This design was run with modified .lib files in place of the original ASAP7 PDK's. Gate delays, capacitances and power were changed (see the excerpt below), so these are not the results of the original ASAP7. The PDK's .lef, .gds and wire RC files are unchanged.

## src/rtl/uart_pkg.sv

```systemverilog
// uart_pkg: state encoding and parity-mode constants shared by the UART transmit and receive paths
package uart_pkg;

    typedef enum logic [2:0] {
        ST_IDLE,
        ST_START,
        ST_DATA,
        ST_PARITY,
        ST_STOP,
        ST_DONE
    } state_t;

    localparam int PAR_NONE = 0;
    localparam int PAR_EVEN = 1;
    localparam int PAR_ODD  = 2;

endpackage

```

## src/rtl/baud_counter.sv

```systemverilog
// baud_counter: free-running 0..CLKS_PER_BIT-1 bit-period counter
//   clk, reset (async, active-high); clear restarts the count at 0;
//   tick is high while the count sits at its terminal value.
module baud_counter #(
    parameter int CLKS_PER_BIT = 868
) (
    input  logic clk,
    input  logic reset,
    input  logic clear,
    output logic tick
);

    localparam int W = $clog2(CLKS_PER_BIT);
    localparam logic [W-1:0] TERM = W'(CLKS_PER_BIT - 1);

    logic [W-1:0] cnt;

    assign tick = cnt == TERM;

    always_ff @(posedge clk or posedge reset)
        if (reset) cnt <= '0;
        else       cnt <= (clear || tick) ? '0 : cnt + 1'b1;

endmodule

```

## src/rtl/uart_tx.sv

```systemverilog
// uart_tx: 8-bit asynchronous serial transmitter with optional parity and 1/2 stop bits
//   clk, reset (async, active-high);
//   tx_en/tx_data: start request and byte, taken only in IDLE;
//   tx: serial line (idles high); tx_done: one-cycle end-of-frame pulse;
//   busy: high from acceptance through the tx_done cycle.
module uart_tx
    import uart_pkg::*;
#(
    parameter int CLKS_PER_BIT = 868,
    parameter int PARITY       = 0,
    parameter int STOP_BITS    = 1
) (
    input  logic       clk,
    input  logic       reset,
    input  logic       tx_en,
    input  logic [7:0] tx_data,
    output logic       tx,
    output logic       tx_done,
    output logic       busy
);

    localparam logic [2:0] STOP_LAST = 3'(STOP_BITS - 1);

    state_t     state, state_n;
    logic [7:0] shift, shift_n;
    logic [2:0] bit_cnt, bit_cnt_n;
    logic       par, par_n;
    logic       tick, clear, tx_n;

    baud_counter #(.CLKS_PER_BIT(CLKS_PER_BIT)) u_baud (
        .clk  (clk),
        .reset(reset),
        .clear(clear),
        .tick (tick)
    );

    // bit_cnt counts data bits, wraps to 0 after bit 7, then counts stop bits
    always_comb begin
        state_n   = state;
        shift_n   = shift;
        bit_cnt_n = bit_cnt;
        par_n     = par;
        clear     = 1'b0;
        case (state)
            ST_IDLE: if (tx_en) begin
                state_n   = ST_START;
                shift_n   = tx_data;
                bit_cnt_n = '0;
                par_n     = 1'b0;
                clear     = 1'b1;
            end
            ST_START: if (tick) state_n = ST_DATA;
            ST_DATA: if (tick) begin
                shift_n   = shift >> 1;
                par_n     = par ^ shift[0];
                bit_cnt_n = bit_cnt + 1'b1;
                if (bit_cnt == 3'd7) state_n = (PARITY != PAR_NONE) ? ST_PARITY : ST_STOP;
            end
            ST_PARITY: if (tick) state_n = ST_STOP;
            ST_STOP: if (tick) begin
                bit_cnt_n = bit_cnt + 1'b1;
                if (bit_cnt == STOP_LAST) state_n = ST_DONE;
            end
            ST_DONE: state_n = ST_IDLE;
            default: state_n = ST_IDLE;
        endcase
        // outputs are registered from next-state values so they line up with the state
        tx_n = state_n == ST_START  ? 1'b0 :
               state_n == ST_DATA   ? shift_n[0] :
               state_n == ST_PARITY ? par_n ^ (PARITY == PAR_ODD) : 1'b1;
    end

    always_ff @(posedge clk or posedge reset)
        if (reset) begin
            state   <= ST_IDLE;
            shift   <= '0;
            bit_cnt <= '0;
            par     <= 1'b0;
            tx      <= 1'b1;
            tx_done <= 1'b0;
            busy    <= 1'b0;
        end else begin
            state   <= state_n;
            shift   <= shift_n;
            bit_cnt <= bit_cnt_n;
            par     <= par_n;
            tx      <= tx_n;
            tx_done <= state_n == ST_DONE;
            busy    <= state_n != ST_IDLE;
        end

endmodule

```

## config.mk

```make
export PLATFORM = asap7
export DESIGN_NAME = uart_tx
export DESIGN_NICKNAME = d
export VERILOG_FILES = /design/src/rtl/uart_pkg.sv /design/src/rtl/baud_counter.sv /design/src/rtl/uart_tx.sv
export SDC_FILE = /design/constraint.sdc
export NUM_CORES = 1
export LEC_CHECK = 0
export BUFFER_PORTS_ARGS = -buffer_cell BUFx2_ASAP7_75t_R
export CAP_MARGIN = 20
export CORE_MARGIN = 1.5
export CORE_UTILIZATION = 35
export CORNER = TC
export DETAILED_ROUTE_END_ITERATION = 7
export PLACE_DENSITY = 0.58
export SYNTH_ARGS = -nofsm -noshare
export SYNTH_HDL_FRONTEND = slang
export SYNTH_SLANG_ARGS = --single-unit
export TC_NLDM_LIB_FILES = /design/modified/asap7sc7p5t_AO_RVT_TT_nldm_211120.lib /design/modified/asap7sc7p5t_INVBUF_RVT_TT_nldm_220122.lib /design/modified/asap7sc7p5t_OA_RVT_TT_nldm_211120.lib /design/modified/asap7sc7p5t_SIMPLE_RVT_TT_nldm_211120.lib /design/modified/asap7sc7p5t_SEQ_RVT_TT_nldm_220123.lib
```

## constraint.sdc

```tcl
# times in ps, capacitances in fF
create_clock -name clk -period 695 [get_ports clk]
set_input_delay 139 -clock clk [delete_from_list [all_inputs] [get_ports clk]]
set_output_delay 139 -clock clk [all_outputs]
set_load 3 [all_outputs]
```

## asap7_excerpts/config.mk

```make
# Excerpt of asap7/config.mk
# A value set with ?= is a default, which the design's own settings replace.
export DONT_USE_CELLS          = *x1p*_ASAP7* *xp*_ASAP7*
export DONT_USE_CELLS          += SDF* ICG*
export PLACE_DENSITY ?= 0.60
export MIN_ROUTING_LAYER       ?= M2
export MIN_CLK_ROUTING_LAYER   ?= M4
export MAX_ROUTING_LAYER       ?= M7
```

## asap7_excerpts/tech.lef

```lef
# Excerpt of asap7/lef/asap7_tech_1x_201209.lef
LAYER M2
  TYPE ROUTING ;
  DIRECTION HORIZONTAL ;
  WIDTH 0.018 ;
  PITCH 0.045 0.036 ;
END M2
LAYER M3
  TYPE ROUTING ;
  DIRECTION VERTICAL ;
  PITCH 0.036 ;
  WIDTH 0.018 ;
END M3
LAYER M4
  TYPE ROUTING ;
  DIRECTION HORIZONTAL ;
  PITCH 0.048 ;
  WIDTH 0.024 ;
END M4
LAYER M5
  TYPE ROUTING ;
  DIRECTION VERTICAL ;
  PITCH 0.048 ;
  WIDTH 0.024 ;
END M5
LAYER M6
  TYPE ROUTING ;
  DIRECTION HORIZONTAL ;
  PITCH 0.064 ;
  WIDTH 0.032 ;
END M6
LAYER M7
  TYPE ROUTING ;
  DIRECTION VERTICAL ;
  PITCH 0.064 ;
  WIDTH 0.032 ;
  TYPE ROUTING ;
  DIRECTION VERTICAL ;
END M7
# Excerpt of asap7/lef/asap7sc7p5t_28_R_1x_220121a.lef
SITE asap7sc7p5t
  CLASS CORE ;
  SIZE 0.054 BY 0.270 ;
END asap7sc7p5t
```

## asap7_excerpts/setRC.tcl

```tcl
# Excerpt of asap7/setRC.tcl
# kohm/um and fF/um, for estimates until the routed wires are extracted.
set_layer_rc -layer M2 -resistance 4.62311E-02 -capacitance 1.84542E-01
set_layer_rc -layer M3 -resistance 3.63251E-02 -capacitance 1.53955E-01
set_layer_rc -layer M4 -resistance 2.03083E-02 -capacitance 1.89434E-01
set_layer_rc -layer M5 -resistance 1.93005E-02 -capacitance 1.71593E-01
set_layer_rc -layer M6 -resistance 1.18619E-02 -capacitance 1.76146E-01
set_layer_rc -layer M7 -resistance 1.25311E-02 -capacitance 1.47030E-01
set_wire_rc -signal -resistance 3.23151E-02 -capacitance 1.73323E-01
set_wire_rc -clock -resistance 5.13971E-02 -capacitance 1.44549E-01
```

## asap7_excerpts/modified/cells.lib

```liberty
/* Modified .lib (not the original ASAP7 values) */
/* An excerpt, not the whole library; the values are the modified ones that the flow read. Cells:
   for some kinds of gate, the type with the most instances after synthesis of run 1. It also covers
   part of the worst setup path after layout of run 1. Delay tables are given for some arcs of that
   path, cut to the rows and columns near its slews and loads. Where several tables fit an arc's
   edges, the slowest sets its delay; tables that set no delay on this path are left out. Further
   tables are examples, with their first few index points only. Units and nominal conditions, the
   same in each file, are given once. Everything else is left out. */
/* /design/modified/asap7sc7p5t_AO_RVT_TT_nldm_211120.lib (modified) */
library (asap7sc7p5t_AO_RVT_TT_nldm_211120) {
  delay_model : table_lookup;
  capacitive_load_unit (1,ff);
  leakage_power_unit : "1pW";
  time_unit : "1ps";
  voltage_unit : "1V";
  nom_voltage : 0.7;
  lu_table_template (delay_template_7x7_x1) {
    variable_1 : input_net_transition;
    variable_2 : total_output_net_capacitance;
  }
  power_lut_template (power_template_7x7_x1) {
    variable_1 : input_transition_time;
    variable_2 : total_output_net_capacitance;
  }
  cell (AO21x1_ASAP7_75t_R) {
    area : 0.08748;
    leakage_power () {
      value : 157.733;
    }
    pin (Y) {
      direction : output;
      function : "(A1 * A2) + (B)";
      timing () {
        related_pin : "A1";
        timing_sense : positive_unate;
        timing_type : combinational;
        cell_rise (delay_template_7x7_x1) {
          index_1 ("5, 10, 20");
          index_2 ("0.72, 1.44, 2.88");
          values ( \
            "15.6505, 18.7223, 24.3041", \
            "16.6904, 19.7607, 25.3374", \
            "18.6007, 21.6742, 27.2622" \
          );
        }
      }
      internal_power () {
        related_pin : "B";
        when : "(!A1 * !A2)";
        rise_power (power_template_7x7_x1) {
          index_1 ("5, 10");
          index_2 ("0.72, 1.44");
          values ( \
            "0.179908, 0.187124", \
            "0.172503, 0.179312" \
          );
        }
      }
    }
    pin (A1) {
      direction : input;
      capacitance : 0.389217;
    }
    pin (A2) {
      direction : input;
      capacitance : 0.399014;
    }
    pin (B) {
      direction : input;
      capacitance : 0.399516;
    }
  }
}
/* /design/modified/asap7sc7p5t_INVBUF_RVT_TT_nldm_220122.lib (modified) */
library (asap7sc7p5t_INVBUF_RVT_TT_nldm_211120) {
  lu_table_template (delay_template_7x7_x1) {
    variable_1 : input_net_transition;
    variable_2 : total_output_net_capacitance;
  }
  cell (BUFx2_ASAP7_75t_R) {
    area : 0.0729;
    leakage_power () {
      value : 148.704;
    }
    pin (Y) {
      direction : output;
      function : "A";
      timing () {
        related_pin : "A";
        timing_sense : positive_unate;
        timing_type : combinational;
        cell_rise (delay_template_7x7_x1) {
          index_1 ("5, 10");
          index_2 ("1.44, 2.88, 5.76");
          values ( \
            "22.9664, 27.4629, 35.5656", \
            "25.3772, 29.7792, 38.0304" \
          );
        }
      }
    }
    pin (A) {
      direction : input;
      capacitance : 0.523593;
    }
  }
  cell (INVx1_ASAP7_75t_R) {
    area : 0.04374;
    leakage_power () {
      value : 55.2515;
    }
    pin (Y) {
      direction : output;
      function : "!A";
      timing () {
        related_pin : "A";
        timing_sense : negative_unate;
        timing_type : combinational;
        cell_rise (delay_template_7x7_x1) {
          index_1 ("5, 10");
          index_2 ("0.72, 1.44");
          values ( \
            "10.4989, 14.9587", \
            "13.223, 17.6562" \
          );
        }
      }
    }
    pin (A) {
      direction : input;
      capacitance : 0.43395;
    }
  }
}
/* /design/modified/asap7sc7p5t_OA_RVT_TT_nldm_211120.lib (modified) */
library (asap7sc7p5t_OA_RVT_TT_nldm_211120) {
  lu_table_template (delay_template_7x7_x1) {
    variable_1 : input_net_transition;
    variable_2 : total_output_net_capacitance;
  }
  cell (OAI21x1_ASAP7_75t_R) {
    area : 0.11664;
    leakage_power () {
      value : 137.283;
    }
    pin (Y) {
      direction : output;
      function : "(!A1 * !A2) + (!B)";
      timing () {
        related_pin : "A1";
        timing_sense : negative_unate;
        timing_type : combinational;
        cell_rise (delay_template_7x7_x1) {
          index_1 ("5, 10");
          index_2 ("0.72, 1.44");
          values ( \
            "12.1913, 15.5541", \
            "13.9813, 17.3779" \
          );
        }
      }
    }
    pin (A1) {
      direction : input;
      capacitance : 0.77868;
    }
    pin (A2) {
      direction : input;
      capacitance : 0.666748;
    }
    pin (B) {
      direction : input;
      capacitance : 0.875483;
    }
  }
}
/* /design/modified/asap7sc7p5t_SIMPLE_RVT_TT_nldm_211120.lib (modified) */
library (asap7sc7p5t_SIMPLE_RVT_TT_nldm_211120) {
  lu_table_template (delay_template_7x7_x1) {
    variable_1 : input_net_transition;
    variable_2 : total_output_net_capacitance;
  }
  power_lut_template (power_template_7x7_x1) {
    variable_1 : input_transition_time;
    variable_2 : total_output_net_capacitance;
  }
  cell (AND2x2_ASAP7_75t_R) {
    area : 0.08748;
    pin (Y) {
      direction : output;
      function : "(A * B)";
      timing () {
        related_pin : "B";
        timing_sense : positive_unate;
        timing_type : combinational;
        cell_rise (delay_template_7x7_x1) {
          index_1 ("5, 10");
          index_2 ("1.44, 2.88");
          values ( \
            "28.4995, 33.8096", \
            "30.9317, 36.2317" \
          );
        }
      }
    }
    pin (A) {
      direction : input;
      capacitance : 0.396327;
    }
    pin (B) {
      direction : input;
      capacitance : 0.431584;
    }
  }
  cell (AND3x1_ASAP7_75t_R) {
    area : 0.08748;
    leakage_power () {
      value : 106.806;
    }
    pin (Y) {
      direction : output;
      function : "(A * B * C)";
      internal_power () {
        related_pin : "C";
        rise_power (power_template_7x7_x1) {
          index_1 ("5, 10, 20");
          index_2 ("0.72, 1.44, 2.88");
          values ( \
            "0.157686, 0.164564, 0.171957", \
            "0.1525, 0.159064, 0.166501", \
            "0.144856, 0.150811, 0.154505" \
          );
        }
      }
    }
    pin (A) {
      direction : input;
      capacitance : 0.483599;
    }
    pin (B) {
      direction : input;
      capacitance : 0.453472;
    }
    pin (C) {
      direction : input;
      capacitance : 0.452878;
    }
  }
  cell (NAND2x1_ASAP7_75t_R) {
    area : 0.08748;
    leakage_power () {
      value : 89.4108;
    }
    pin (Y) {
      direction : output;
      function : "(!A) + (!B)";
      timing () {
        related_pin : "A";
        timing_sense : negative_unate;
        timing_type : combinational;
        cell_rise (delay_template_7x7_x1) {
          index_1 ("5, 10");
          index_2 ("0.72, 1.44");
          values ( \
            "14.8393, 19.0781", \
            "17.2923, 21.6702" \
          );
        }
      }
    }
    pin (A) {
      direction : input;
      capacitance : 0.663423;
    }
    pin (B) {
      direction : input;
      capacitance : 0.663522;
    }
  }
  cell (NOR2x1_ASAP7_75t_R) {
    area : 0.08748;
    leakage_power () {
      value : 115.709;
    }
    pin (Y) {
      direction : output;
      function : "(!A * !B)";
      timing () {
        related_pin : "A";
        timing_sense : negative_unate;
        timing_type : combinational;
        cell_rise (delay_template_7x7_x1) {
          index_1 ("5, 10, 20");
          index_2 ("0.72, 1.44, 2.88");
          values ( \
            "15.0038, 19.5394, 28.4746", \
            "17.4345, 22.0059, 30.9876", \
            "21.2938, 26.3806, 35.4105" \
          );
        }
      }
    }
    pin (A) {
      direction : input;
      capacitance : 0.761034;
    }
    pin (B) {
      direction : input;
      capacitance : 0.773057;
    }
  }
  cell (OR2x2_ASAP7_75t_R) {
    area : 0.08748;
    pin (Y) {
      direction : output;
      function : "(A) + (B)";
      timing () {
        related_pin : "B";
        timing_sense : positive_unate;
        timing_type : combinational;
        cell_fall (delay_template_7x7_x1) {
          index_1 ("10, 20, 40");
          index_2 ("1.44, 2.88, 5.76");
          values ( \
            "31.0873, 35.504, 42.8498", \
            "35.245, 39.6625, 47.0144", \
            "42.9133, 47.3971, 54.7864" \
          );
        }
      }
    }
    pin (A) {
      direction : input;
      capacitance : 0.374971;
    }
    pin (B) {
      direction : input;
      capacitance : 0.385365;
    }
  }
  cell (OR3x1_ASAP7_75t_R) {
    area : 0.08748;
    leakage_power () {
      value : 108.665;
    }
    pin (Y) {
      direction : output;
      function : "(A) + (B) + (C)";
      timing () {
        related_pin : "C";
        timing_sense : positive_unate;
        timing_type : combinational;
        cell_fall (delay_template_7x7_x1) {
          index_1 ("10, 20, 40, 80");
          index_2 ("0.72, 1.44, 2.88");
          values ( \
            "37.5055, 42.1453, 49.8211", \
            "40.1996, 44.833, 52.4771", \
            "44.957, 49.6361, 57.333", \
            "51.769, 56.6469, 64.6111" \
          );
        }
      }
    }
    pin (A) {
      direction : input;
      capacitance : 0.437717;
    }
    pin (B) {
      direction : input;
      capacitance : 0.409266;
    }
    pin (C) {
      direction : input;
      capacitance : 0.409478;
    }
  }
  cell (OR4x1_ASAP7_75t_R) {
    area : 0.10206;
    pin (Y) {
      direction : output;
      function : "(A) + (B) + (C) + (D)";
      timing () {
        related_pin : "B";
        timing_sense : positive_unate;
        timing_type : combinational;
        cell_fall (delay_template_7x7_x1) {
          index_1 ("20, 40, 80, 160");
          index_2 ("0.72, 1.44, 2.88, 5.76");
          values ( \
            "48.4218, 53.6694, 62.1762, 76.4246", \
            "54.4082, 59.6381, 68.1971, 82.4297", \
            "63.713, 69.2236, 78.0316, 92.6629", \
            "78.2206, 83.9575, 93.1187, 107.928" \
          );
        }
      }
    }
    pin (A) {
      direction : input;
      capacitance : 0.441169;
    }
    pin (B) {
      direction : input;
      capacitance : 0.408373;
    }
    pin (C) {
      direction : input;
      capacitance : 0.405355;
    }
    pin (D) {
      direction : input;
      capacitance : 0.419752;
    }
  }
  cell (TIEHIx1_ASAP7_75t_R) {
    area : 0.04374;
    leakage_power () {
      value : 1.33279;
    }
    pin (H) {
      direction : output;
      function : "1";
    }
  }
  cell (XNOR2x2_ASAP7_75t_R) {
    area : 0.16038;
    leakage_power () {
      value : 186.864;
    }
    pin (Y) {
      direction : output;
      function : "(A * B) + (!A * !B)";
      timing () {
        related_pin : "B";
        timing_sense : negative_unate;
        timing_type : combinational;
        when : "!A";
        cell_rise (delay_template_7x7_x1) {
          index_1 ("20, 40");
          index_2 ("1.44, 2.88, 5.76");
          values ( \
            "35.34, 38.9096, 45.3996", \
            "40.6825, 44.2489, 50.7362" \
          );
        }
      }
    }
    pin (A) {
      direction : input;
      capacitance : 0.729491;
    }
    pin (B) {
      direction : input;
      capacitance : 0.705261;
    }
  }
}
/* /design/modified/asap7sc7p5t_SEQ_RVT_TT_nldm_220123.lib (modified) */
library (asap7sc7p5t_SEQ_RVT_TT_nldm_220123) {
  lu_table_template (delay_template_7x7) {
    variable_1 : input_net_transition;
    variable_2 : total_output_net_capacitance;
  }
  power_lut_template (passive_power_template_7x1) {
    variable_1 : input_transition_time;
  }
  cell (DFFASRHQNx1_ASAP7_75t_R) {
    area : 0.37908;
    leakage_power () {
      value : 438.604;
    }
    pin (QN) {
      direction : output;
      function : "IQN";
      timing () {
        related_pin : "CLK";
        timing_sense : non_unate;
        timing_type : rising_edge;
        cell_fall (delay_template_7x7) {
          index_1 ("40, 80");
          index_2 ("1.44, 2.88, 5.76");
          values ( \
            "63.3713, 71.736, 84.0966", \
            "70.9321, 79.2991, 91.6632" \
          );
        }
      }
    }
    pin (CLK) {
      direction : input;
      capacitance : 0.333287;
      internal_power () {
        when : "(!D * !RESETN * !SETN * !QN)";
        rise_power (passive_power_template_7x1) {
          index_1 ("5, 10");
          values ( \
            "0.304396, 0.301083" \
          );
        }
      }
    }
    pin (D) {
      direction : input;
      capacitance : 0.404409;
    }
    pin (RESETN) {
      direction : input;
      capacitance : 0.532649;
    }
    pin (SETN) {
      direction : input;
      capacitance : 0.777204;
    }
    ff (IQN,IQNN) {
      clear : "!SETN";
      clocked_on : "CLK";
      next_state : "!D";
      preset : "!RESETN";
    }
  }
}
```

# results with the modified .lib
**Yosys cells after proc, flatten, opt, wreduce, memory -nomap -nowiden**

Cells that the tools add are included.

- Bits in registers: 28
- Bits in latches: 0
- Bits in writable memories: 0
- Bits in read-only memories: 0
- Input port bits: 11
- Output and inout bits: 3
- Word-level logic and storage cells: 57
- Memories kept: 0

- Add/subtract/negate cells: 2
- Multipliers: 0
- Div/mod/pow operators: 0
- Order comparisons: 0
- Equality and inequality tests: 13
- Shifts and indexed selects: 0
- Muxes and demuxes: 23
- Bitwise logic cells: 1
- Reductions and logical operators: 9

Operator list:

| operator | count |
|---|---|
| $mux 3 | 9 |
| $mux 8 | 2 |
| $pmux 8 s2 | 1 |
| $pmux 3 s5 | 1 |
| $eq 3x2->1 const B | 4 |
| $add 10x1->10 const B | 1 |
| $eq 10x10->1 const B | 1 |
| $mux 10 | 1 |
| $eq 3x3->1 const B | 3 |
| $mux 1 | 7 |
| $eq 3x1->1 const B | 2 |
| $logic_not 3->1 | 2 |
| $pmux 3 s2 | 1 |
| $reduce_and 3->1 | 2 |
| $ne 2x1->1 const B | 2 |
| $reduce_bool 2->1 | 2 |
| $add 3x1->3 const B | 1 |
| $reduce_bool 3->1 | 1 |
| $ne 2x2->1 const B | 1 |
| $pmux 1 s2 | 1 |
| $reduce_or 2->1 | 1 |
| $logic_or 1x1->1 | 1 |
| $xor 1x1->1 | 1 |

**Longest topological paths before layout**

Gate-level depths: netlist of run 1.

- Depth after elaboration: 8
- Depth in mapped cells: 9

**By module**

Synthesis of run 1 repeated with hierarchy kept, for this count alone.

- Cell total of the unflattened synthesis: 158
- Area total of the unflattened synthesis: 22.512 µm²

By module, submodules not included:

| module | times used | cells an instance | area each (µm²) |
|---|---|---|---|
| uart_tx | 1 | 113 | 15.382 |
| baud_counter | 1 | 45 | 7.130 |

**Least setup slack after synthesis of run 1**

No wires, ideal clock.

- Path type: register to register
- From: reg u_baud.cnt[0]
- To: reg busy
- Arrival: 343.9 ps
- Path slack: 334.1 ps
- Cell stages (with the launch flop): 9
- Period minus slack after synthesis: 360.9 ps
- Cells stage by stage: DFFASRHQNx1 NOR2x2 AND4x2 AND2x4 AND5x2 OR3x1 BUFx6f OR2x2 BUFx6f

- Word-level cells in the longest chain between the ends: 4
- Elaborated cells on any way between the ends: 7
- Classes of those cells: eq/ne: 1; mux: 5; reduce/logical: 1

Ends and longest elaborated chain:

| item | line | source |
|---|---|---|
| start: declaration | baud_counter.sv:16 | `logic [W-1:0] cnt;` |
| start signal: assignment | baud_counter.sv:22 | `else cnt <= (clear \|\| tick) ? '0 : cnt + 1'b1;` |
| $eq 10x10->1 * | baud_counter.sv:18 | `assign tick = cnt == TERM;` |
| $mux 3 (on tied branches) | -- |  |
| $pmux 3 s5 * | uart_tx.sv:44 | `case (state)` |
| net state_n[0] | uart_tx.sv:24 | `state_t state, state_n;` |
| $reduce_bool 3->1 * | uart_tx.sv:89 | `busy <= state_n != ST_IDLE;` |
| end signal: assignment | uart_tx.sv:81 | `busy <= 1'b0;` |
| end signal: assignment | uart_tx.sv:89 |  |
| end: declaration | uart_tx.sv:19 | `output logic busy` |

The timed path passes the listed nets; every way through them passes the cells marked *.
A chain may end at the register's enable or synchronous reset.

**Worst setup path in the final report of run 1**

- From: reg u_baud.cnt[0]
- To: reg u_baud.cnt[9]

- Word-level cells in the longest chain between the ends: 3
- Elaborated cells on any way between the ends: 4
- Classes of those cells: add/sub: 1; eq/ne: 1; mux: 1; reduce/logical: 1

Ends and longest elaborated chain:

| item | line |
|---|---|
| parallel branches: the longest is 2 deep, another holds $add 10x1->10 | -- |
| $mux 10 * | baud_counter.sv:22 |

Every way passes the cells marked *.

**Cells and area after synthesis of run 1, for the excerpt's cell types**

Cells by type:

| cell | count | area (µm²) |
|---|---|---|
| DFFASRHQNx1 | 28 | 10.614 |
| INVx1 | 24 | 1.050 |
| BUFx2 | 14 | 1.021 |
| AND3x1 | 13 | 1.137 |
| AO21x1 | 13 | 1.137 |
| OR3x1 | 11 | 0.962 |
| NAND2x1 | 10 | 0.875 |
| NOR2x1 | 9 | 0.787 |
| OR2x2 | 6 | 0.525 |
| OAI21x1 | 4 | 0.467 |
| OR4x1 | 4 | 0.408 |
| XNOR2x2 | 2 | 0.321 |
| AND2x2 | 2 | 0.175 |
| TIEHIx1 | 1 | 0.044 |
| types not in the excerpt (16) | 29 | 4.010 |
| all cells | 170 | 23.532 |

**Cell delays on the worst setup path of the routed design of run 1**

Loads are pin plus wire capacitance. Wire resistance can move a delay away from a plain table lookup.

- Path type: register to register
- Launch clock arrival: 65.1 ps

Arcs:

| cell | pins | edge in and out | input wire delay (ps) | input slew (ps) | fanout | output load (fF) | arc delay (ps) |
|---|---|---|---|---|---|---|---|
| DFFASRHQNx1 | CLK->QN | rise->fall | 0.0 | 48.9 | 6 | 4.55 | 80.2 |
| OR4x1 | B->Y | fall->fall | 0.5 | 47.8 | 4 | 2.34 | 66.8 |
| OR2x2 | B->Y | fall->fall | 0.2 | 33.8 | 3 | 1.73 | 41.4 |
| OR3x1 | C->Y | fall->fall | 0.2 | 16.4 | 4 | 2.24 | 48.0 |
| OR3x1 | C->Y | fall->fall | 0.2 | 29.7 | 2 | 1.23 | 45.8 |
| XNOR2x2 | B->Y | fall->rise | 0.1 | 20.5 | 1 | 0.55 | 33.3 |
| AND2x2 | B->Y | rise->rise | 0.0 | 9.7 | 1 | 0.48 | 27.2 |

- Arrival: 409.0 ps
- Data required time: 749.2 ps
- Path slack: 340.2 ps

# results with the modified .lib
==> results.json, run 1 <==
{
  "cp_slowest_cell": "DFFASRHQNx1",
  "first_pass_iters": 3,
  "synth_simple_gate_area_share_pct": 26.0,
  "cts_buffers": 3,
  "maxCapViolations": 0,
  "clock-sinks": 28,
  "p_leak_nw": 20.2,
  "wl_m3_um": 171,
  "synth_comb_area_leader": "simple AND/OR/NAND/NOR gates",
  "synth_adder_area_share_pct": 0,
  "area_growth_pct": 12.0,
  "cts_tree": "done",
  "status": "complete, no violations",
  "drtIter0Drc": 57,
  "synth.largest_area_cell": "DFFASRHQNx1",
  "grt_max_degree": 29,
  "nNetsFinal": 211,
  "synth_cell_types": 30,
  "synth-xor-area-share_pct": 1.36,
  "ys_seq_area_share_pct": 45.1,
  "critPathKind": "register to register",
  "overflow": 0,
  "pre_cts_ws_ps": 295,
  "postSynthCellCount": 170,
  "grt_use_total_pct": 3.79,
  "root_buffer": "BUFx2",
  "clock_latency_ps": 66,
  "power_density_nw_per_um2": 4720,
  "drv_slew": 0,
  "floorplan.die_area_um2": 125,
  "postCtsSetupRepairBufs": 0,
  "tns_ps": 0,
  "max-slew-margin-rel_pct": 70.0,
  "cp_max_fo": 6,
  "die-width_um": 11.2,
  "finalCritPeriodShare_pct": 51.1,
  "route.m4.wl_um": 32,
  "required_ps": 749,
  "max_freq_mhz": 2820,
  "htree_levels": 1,
  "placed_area_um2": 26.1,
  "floorplan.initialDensity_pct": 36.9,
  "critPathMaxStageDelay_ps": 80,
  "hold_buffers": 0,
  "utilization_pct": 41.3,
  "grt_pass1_vias": 1347,
  "cts_resized": 0,
  "synth_compound_area_share_pct": 17.3,
  "clockBufferDepth": 2,
  "num_rows": 29,
  "synth_area_leaders": "DFFASRHQNx1 (45%), AND3x1 (4.8%), AO21x1 (4.8%), INVx1 (4.5%), BUFx2 (4.3%)",
  "crit_path_cell_trace": "OR4x1 -> OR2x2 -> OR3x1 -> OR3x1 -> XNOR2x2 -> AND2x2",
  "clk_pin_slew_ps": 51,
  "port_buffers": 13,
  "yosys_warnings": 1,
  "worstSetupStartpointType": "register",
  "finalHoldViolations": 0,
  "hold_class": "register to register",
  "drtAntennaViolNets": 0,
  "routed_wl_um": 382,
  "final_cell_mix": "DFFASRHQNx1 (28), TIEHIx1 (28), INVx1 (24)",
  "tightest_slew_ps": 96.0,
  "wirelength_m2_um": 168,
  "final_cell_area_um2": 26.3,
  "avgSynthCellArea_um2": 0.138,
  "crit_arrival_ps": 409,
  "num_antenna_cells": 0,
  "crit_path_frequent_cell": "OR3x1",
  "io_pins": 14,
  "hpwl_um": 284,
  "vias_per_cell": 6.07,
  "rsz0062_at_grt": "false",
  "gp_congestion": 0.531,
  "end_kind": "register",
  "core_region_area_um2": 63.8,
  "fin_crit_ps": 355,
  "wire_per_inst_um": 1.49,
  "ys_ff_latch": 28,
  "netlist.area_leader.share_pct": 45.1,
  "setup_viol": 0,
  "die_h_um": 11.2,
  "grt_pass1_wl_um": 621,
  "fin_ws_ps": 340,
  "drc": 0,
  "fill_cells": 338,
  "drive_gt1_share_pct": 18.2,
  "ir_drop_v": 0.000829,
  "p_total_mw": 0.124,
  "netlist_area_um2": 23.5,
  "fin_skew_ps": 5.60,
  "num_vias": 1553
}
-- synth_stat cells --
| master | number |
|---|---|
| NOR2x2 | 1 |
| AND4x2 | 1 |
| OR5x1 | 2 |
| AND3x1 | 13 |
| OR2x2 | 6 |
| OR4x1 | 4 |
| AOI21x1 | 4 |
| AOI221x1 | 1 |
| AO32x1 | 6 |
| NAND2x1 | 10 |
| OA21x2 | 1 |
| AND2x2 | 2 |
| AND4x1 | 3 |
| OA221x2 | 1 |
| AND2x4 | 1 |
| TIEHIx1 | 1 |
| BUFx6f | 2 |
| BUFx2 | 14 |
| OR3x1 | 11 |
| AOI22x1 | 1 |
| AO21x1 | 13 |
| AOI211x1 | 1 |
| AND5x2 | 1 |
| DFFASRHQNx1 | 28 |
| OA211x2 | 2 |
| OAI21x1 | 4 |
| OA31x2 | 1 |
| XNOR2x2 | 2 |
| NOR2x1 | 9 |
| INVx1 | 24 |
-- critical path: cells and delay by family (launching register included) --
| family | cells | cell delay (ps) |
|---|---|---|
| flops | 1 | 80 |
| simple gates | 5 | 229 |
| xor+xnor | 1 | 33 |
-- area by class of cell --
cell class                      instances  area [µm²]  area share, %
Clock buffer                            3       0.219          0.830
Inverter                               24        1.05           3.98
Timing Repair Buffer                   14        1.04           3.93
Multi-Input combinational cell        101        10.5           39.9
Tie cell                               28        1.22           4.65
Sequential cell                        28        10.6           40.3
Tap cell                               58        1.69           6.42
-- logic make-up (layout without fill, tap and decap cells) --
| kind of cell | Yosys count | count (layout) |
|---|---|---|
| and+or+nand+nor | 64 | 64 |
| buffers and inverters | 40 | 41 |
| AOI/OAI and AO/OA | 35 | 35 |
| DFF | 28 | 28 |
| xor gates and xnor gates | 2 | 2 |
| other | 1 | 28 |
-- power by group --
part           switching, mW  total (mW)  internal, mW
Sequential           0.00990      0.0692        0.0593
Clock                 0.0114      0.0176       0.00620
Combinational         0.0117      0.0376        0.0259
Total                 0.0330       0.124        0.0913
-- sequential cells by signal, indices dropped and copies added (netlist names) --
register / flops
tx_done: 1
tx: 1
busy: 1
par: 1
state: 3
shift: 8
bit_cnt: 3
u_baud.cnt: 10
-- final timing paths --
| path | depth (start not counted) | slack (ps) | from | to |
|---|---|---|---|---|
| worst min-delay path | 1 | 57 | bit_cnt[2]$_DFFE_PP0P_ | bit_cnt[2]$_DFFE_PP0P_ |
| worst max register to register | 6 | 340 | u_baud.cnt[0]$_DFF_PP0_ | u_baud.cnt[9]$_DFF_PP0_ |
| max in group asynchronous | 3 | 530 | reset | tx$_DFF_PP1_ |
| worst max-delay path | 6 | 340 | u_baud.cnt[0]$_DFF_PP0_ | u_baud.cnt[9]$_DFF_PP0_ |
| min in group asynchronous | 3 | 117 | reset | par$_DFF_PP0_ |
| worst min register to register | 1 | 57 | bit_cnt[2]$_DFFE_PP0P_ | bit_cnt[2]$_DFFE_PP0P_ |
-- stage by stage --
stage / hold WS, ps / std cells
floorplan: 54.4 / 197
global placement: 58.2 / 253
detailed placement: 58.9 / 253
CTS: 57.4 / 256
global route: 61.6 / 256
finish: 57.3 / 256
-- layer usage --
layer	part of all wire, %	vias up	GRT usage [%]
M1	-	602	-
M4	8.4	7	1.45
M7	0	-	0
M6	0	0	0
M5	2.6	0	1.17
M3	45	67	6.53
M2	44	877	9.47
Power figures use the tool's default switching activity.
==> run 2, diff against run 1 <==
- clock period: 695 -> 370 ps (I/O delays scaled with it)
# results with the modified .lib
==> results.json, run 2 (synthesized netlist as in run 1, its figures left out) <==
{
  "status": "complete, no violations",
  "finalCritPeriodShare_pct": 95.8,
  "fin_crit_ps": 355,
  "wire_per_inst_um": 1.50,
  "gp_congestion": 0.536,
  "critPathMaxStageDelay_ps": 79,
  "clk_pin_slew_ps": 53,
  "overflow": 0,
  "die-width_um": 11.2,
  "final_cell_mix": "DFFASRHQNx1 (28), TIEHIx1 (28), INVx1 (24)",
  "cp_max_fo": 6,
  "routed_wl_um": 391,
  "p_leak_nw": 20.9,
  "top_register": "u_baud.cnt",
  "grt_pass1_vias": 1447,
  "num_antenna_cells": 0,
  "r2r_slack_ps": 15,
  "drc": 0,
  "tightest_slew_ps": 95.4,
  "clock_latency_ps": 67,
  "critPathKind": "register to register",
  "power_density_nw_per_um2": 9180,
  "fill_cells": 340,
  "root_buffer": "BUFx2",
  "multi_input_area_um2": 10.5,
  "floorplan.die_area_um2": 125,
  "grt_max_degree": 29,
  "cts_tree": "done",
  "drtAntennaViolNets": 0,
  "num_rows": 29,
  "die_h_um": 11.2,
  "crit_path_frequent_cell": "OR3x1",
  "first_pass_iters": 3,
  "reg2reg_from": "u_baud.cnt[0]$_DFF_PP0_",
  "rsz0062_at_grt": "false",
  "port_buffers": 13,
  "required_ps": 425,
  "htree_levels": 1,
  "rr_worst_depth": 6,
  "crit_arrival_ps": 410,
  "grt_pass1_wl_um": 652,
  "drive_gt1_share_pct": 19.8,
  "hold_depth": 2,
  "worstHoldStart": "tx_data[7]",
  "register_area_um2": 10.6,
  "finalHoldViolations": 0,
  "p_total_mw": 0.245,
  "final_cell_area_um2": 26.7,
  "grt_use_total_pct": 3.99,
  "max_freq_mhz": 2820,
  "core_region_area_um2": 63.8,
  "num_vias": 1523,
  "ir_drop_v": 0.00181,
  "placed_area_um2": 26.4,
  "reg.largest.list": "u_baud.cnt: 10 flops, shift: 8 flops",
  "maxCapViolations": 0,
  "route.m4.wl_um": 23,
  "hold_class": "primary input to register",
  "hold_path_end": "shift[7]$_DFFE_PP0P_",
  "area_growth_pct": 13.6,
  "hold_buffers": 0,
  "end_kind": "register",
  "floorplan.initialDensity_pct": 36.9,
  "drv_slew": 0,
  "postCtsSetupRepairBufs": 0,
  "fin_skew_ps": 6.57,
  "clockBufferDepth": 2,
  "max-slew-margin-rel_pct": 70.2,
  "cts_resized": 0,
  "drtIter0Drc": 63,
  "io_pins": 14,
  "cp_slowest_cell": "DFFASRHQNx1",
  "highest-signal-layer": "M5",
  "cts_buffers": 3,
  "wl_m3_um": 177,
  "tns_ps": 0,
  "vias_per_cell": 5.86,
  "clock-sinks": 28,
  "crit_path_cell_trace": "OR4x1 -> OR2x2 -> OR3x1 -> OR3x1 -> XNOR2x2 -> AND2x2",
  "wirelength_m2_um": 175,
  "setup_viol": 0,
  "worstSetupStartpointType": "register",
  "r2r-end": "u_baud.cnt[9]$_DFF_PP0_",
  "hpwl_um": 297,
  "largest_reg_flops": 10,
  "nNetsFinal": 214
}
## run 2: cell types whose count changed in the layout (fill, tap and decap cells not counted)
| cell | change |
|---|---|
| BUFx5 | +1 |
| BUFx3 | +3 |
## run 2: power breakdown
group	total, mW	internal [mW]	switching, mW	leakage, nW
Clock	0.0417	0.0198	0.0220	0.390
Sequential	0.128	0.111	0.0166	6.90
Combinational	0.0758	0.0512	0.0246	13.6
## run 2: critical path, delay by kind of cell (launching register included)
| kind | cells | cell delay (ps) |
|---|---|---|
| xor+xnor | 1 | 33 |
| simple gates | 5 | 231 |
| flops | 1 | 79 |
## run 2: layer usage
layer,up-vias,track usage [%]
M1,609,-
M2,857,9.60
M3,47,7.15
M4,10,1.23
M5,0,1.60
M6,0,0
M7,-,0
## run 2: metrics by stage
step	utilization, %	setup WS (ps)	instances	hold WS [ps]
global route	41.9	7.69	260	16.6
global placement	41.3	24.4	256	58.4
floorplan	-	9.05	197	54.4
detailed placement	41.3	17.6	256	59.5
CTS	41.9	15.4	260	19.5
finish	41.9	15.4	260	21.0
## run 2: how the worst max path moves through the flow
| stage | end | slack (ps) | cells past startpoint | from |
|---|---|---|---|---|
| after detailed placement | u_baud.cnt[9]$_DFF_PP0_ | 18 | 6 | u_baud.cnt[0]$_DFF_PP0_ |
| after global routing | u_baud.cnt[9]$_DFF_PP0_ | 8 | 6 | u_baud.cnt[0]$_DFF_PP0_ |
| final | u_baud.cnt[9]$_DFF_PP0_ | 15 | 6 | u_baud.cnt[0]$_DFF_PP0_ |
| after CTS | u_baud.cnt[9]$_DFF_PP0_ | 15 | 6 | u_baud.cnt[0]$_DFF_PP0_ |
| after global placement | u_baud.cnt[9]$_DFF_PP0_ | 24 | 6 | u_baud.cnt[0]$_DFF_PP0_ |
| after floorplan | busy$_DFF_PP0_ | 9 | 8 | u_baud.cnt[0]$_DFF_PP0_ |
## run 2: area by class of cell
class                      instances  share of cell area (%)
multi-input combinational        101                    39.3
inverter                          24                    3.93
clock buffer                       4                    1.25
tie                               28                    4.58
tap                               58                    6.33
sequential                        28                    39.7
timing repair buffer              17                    4.86
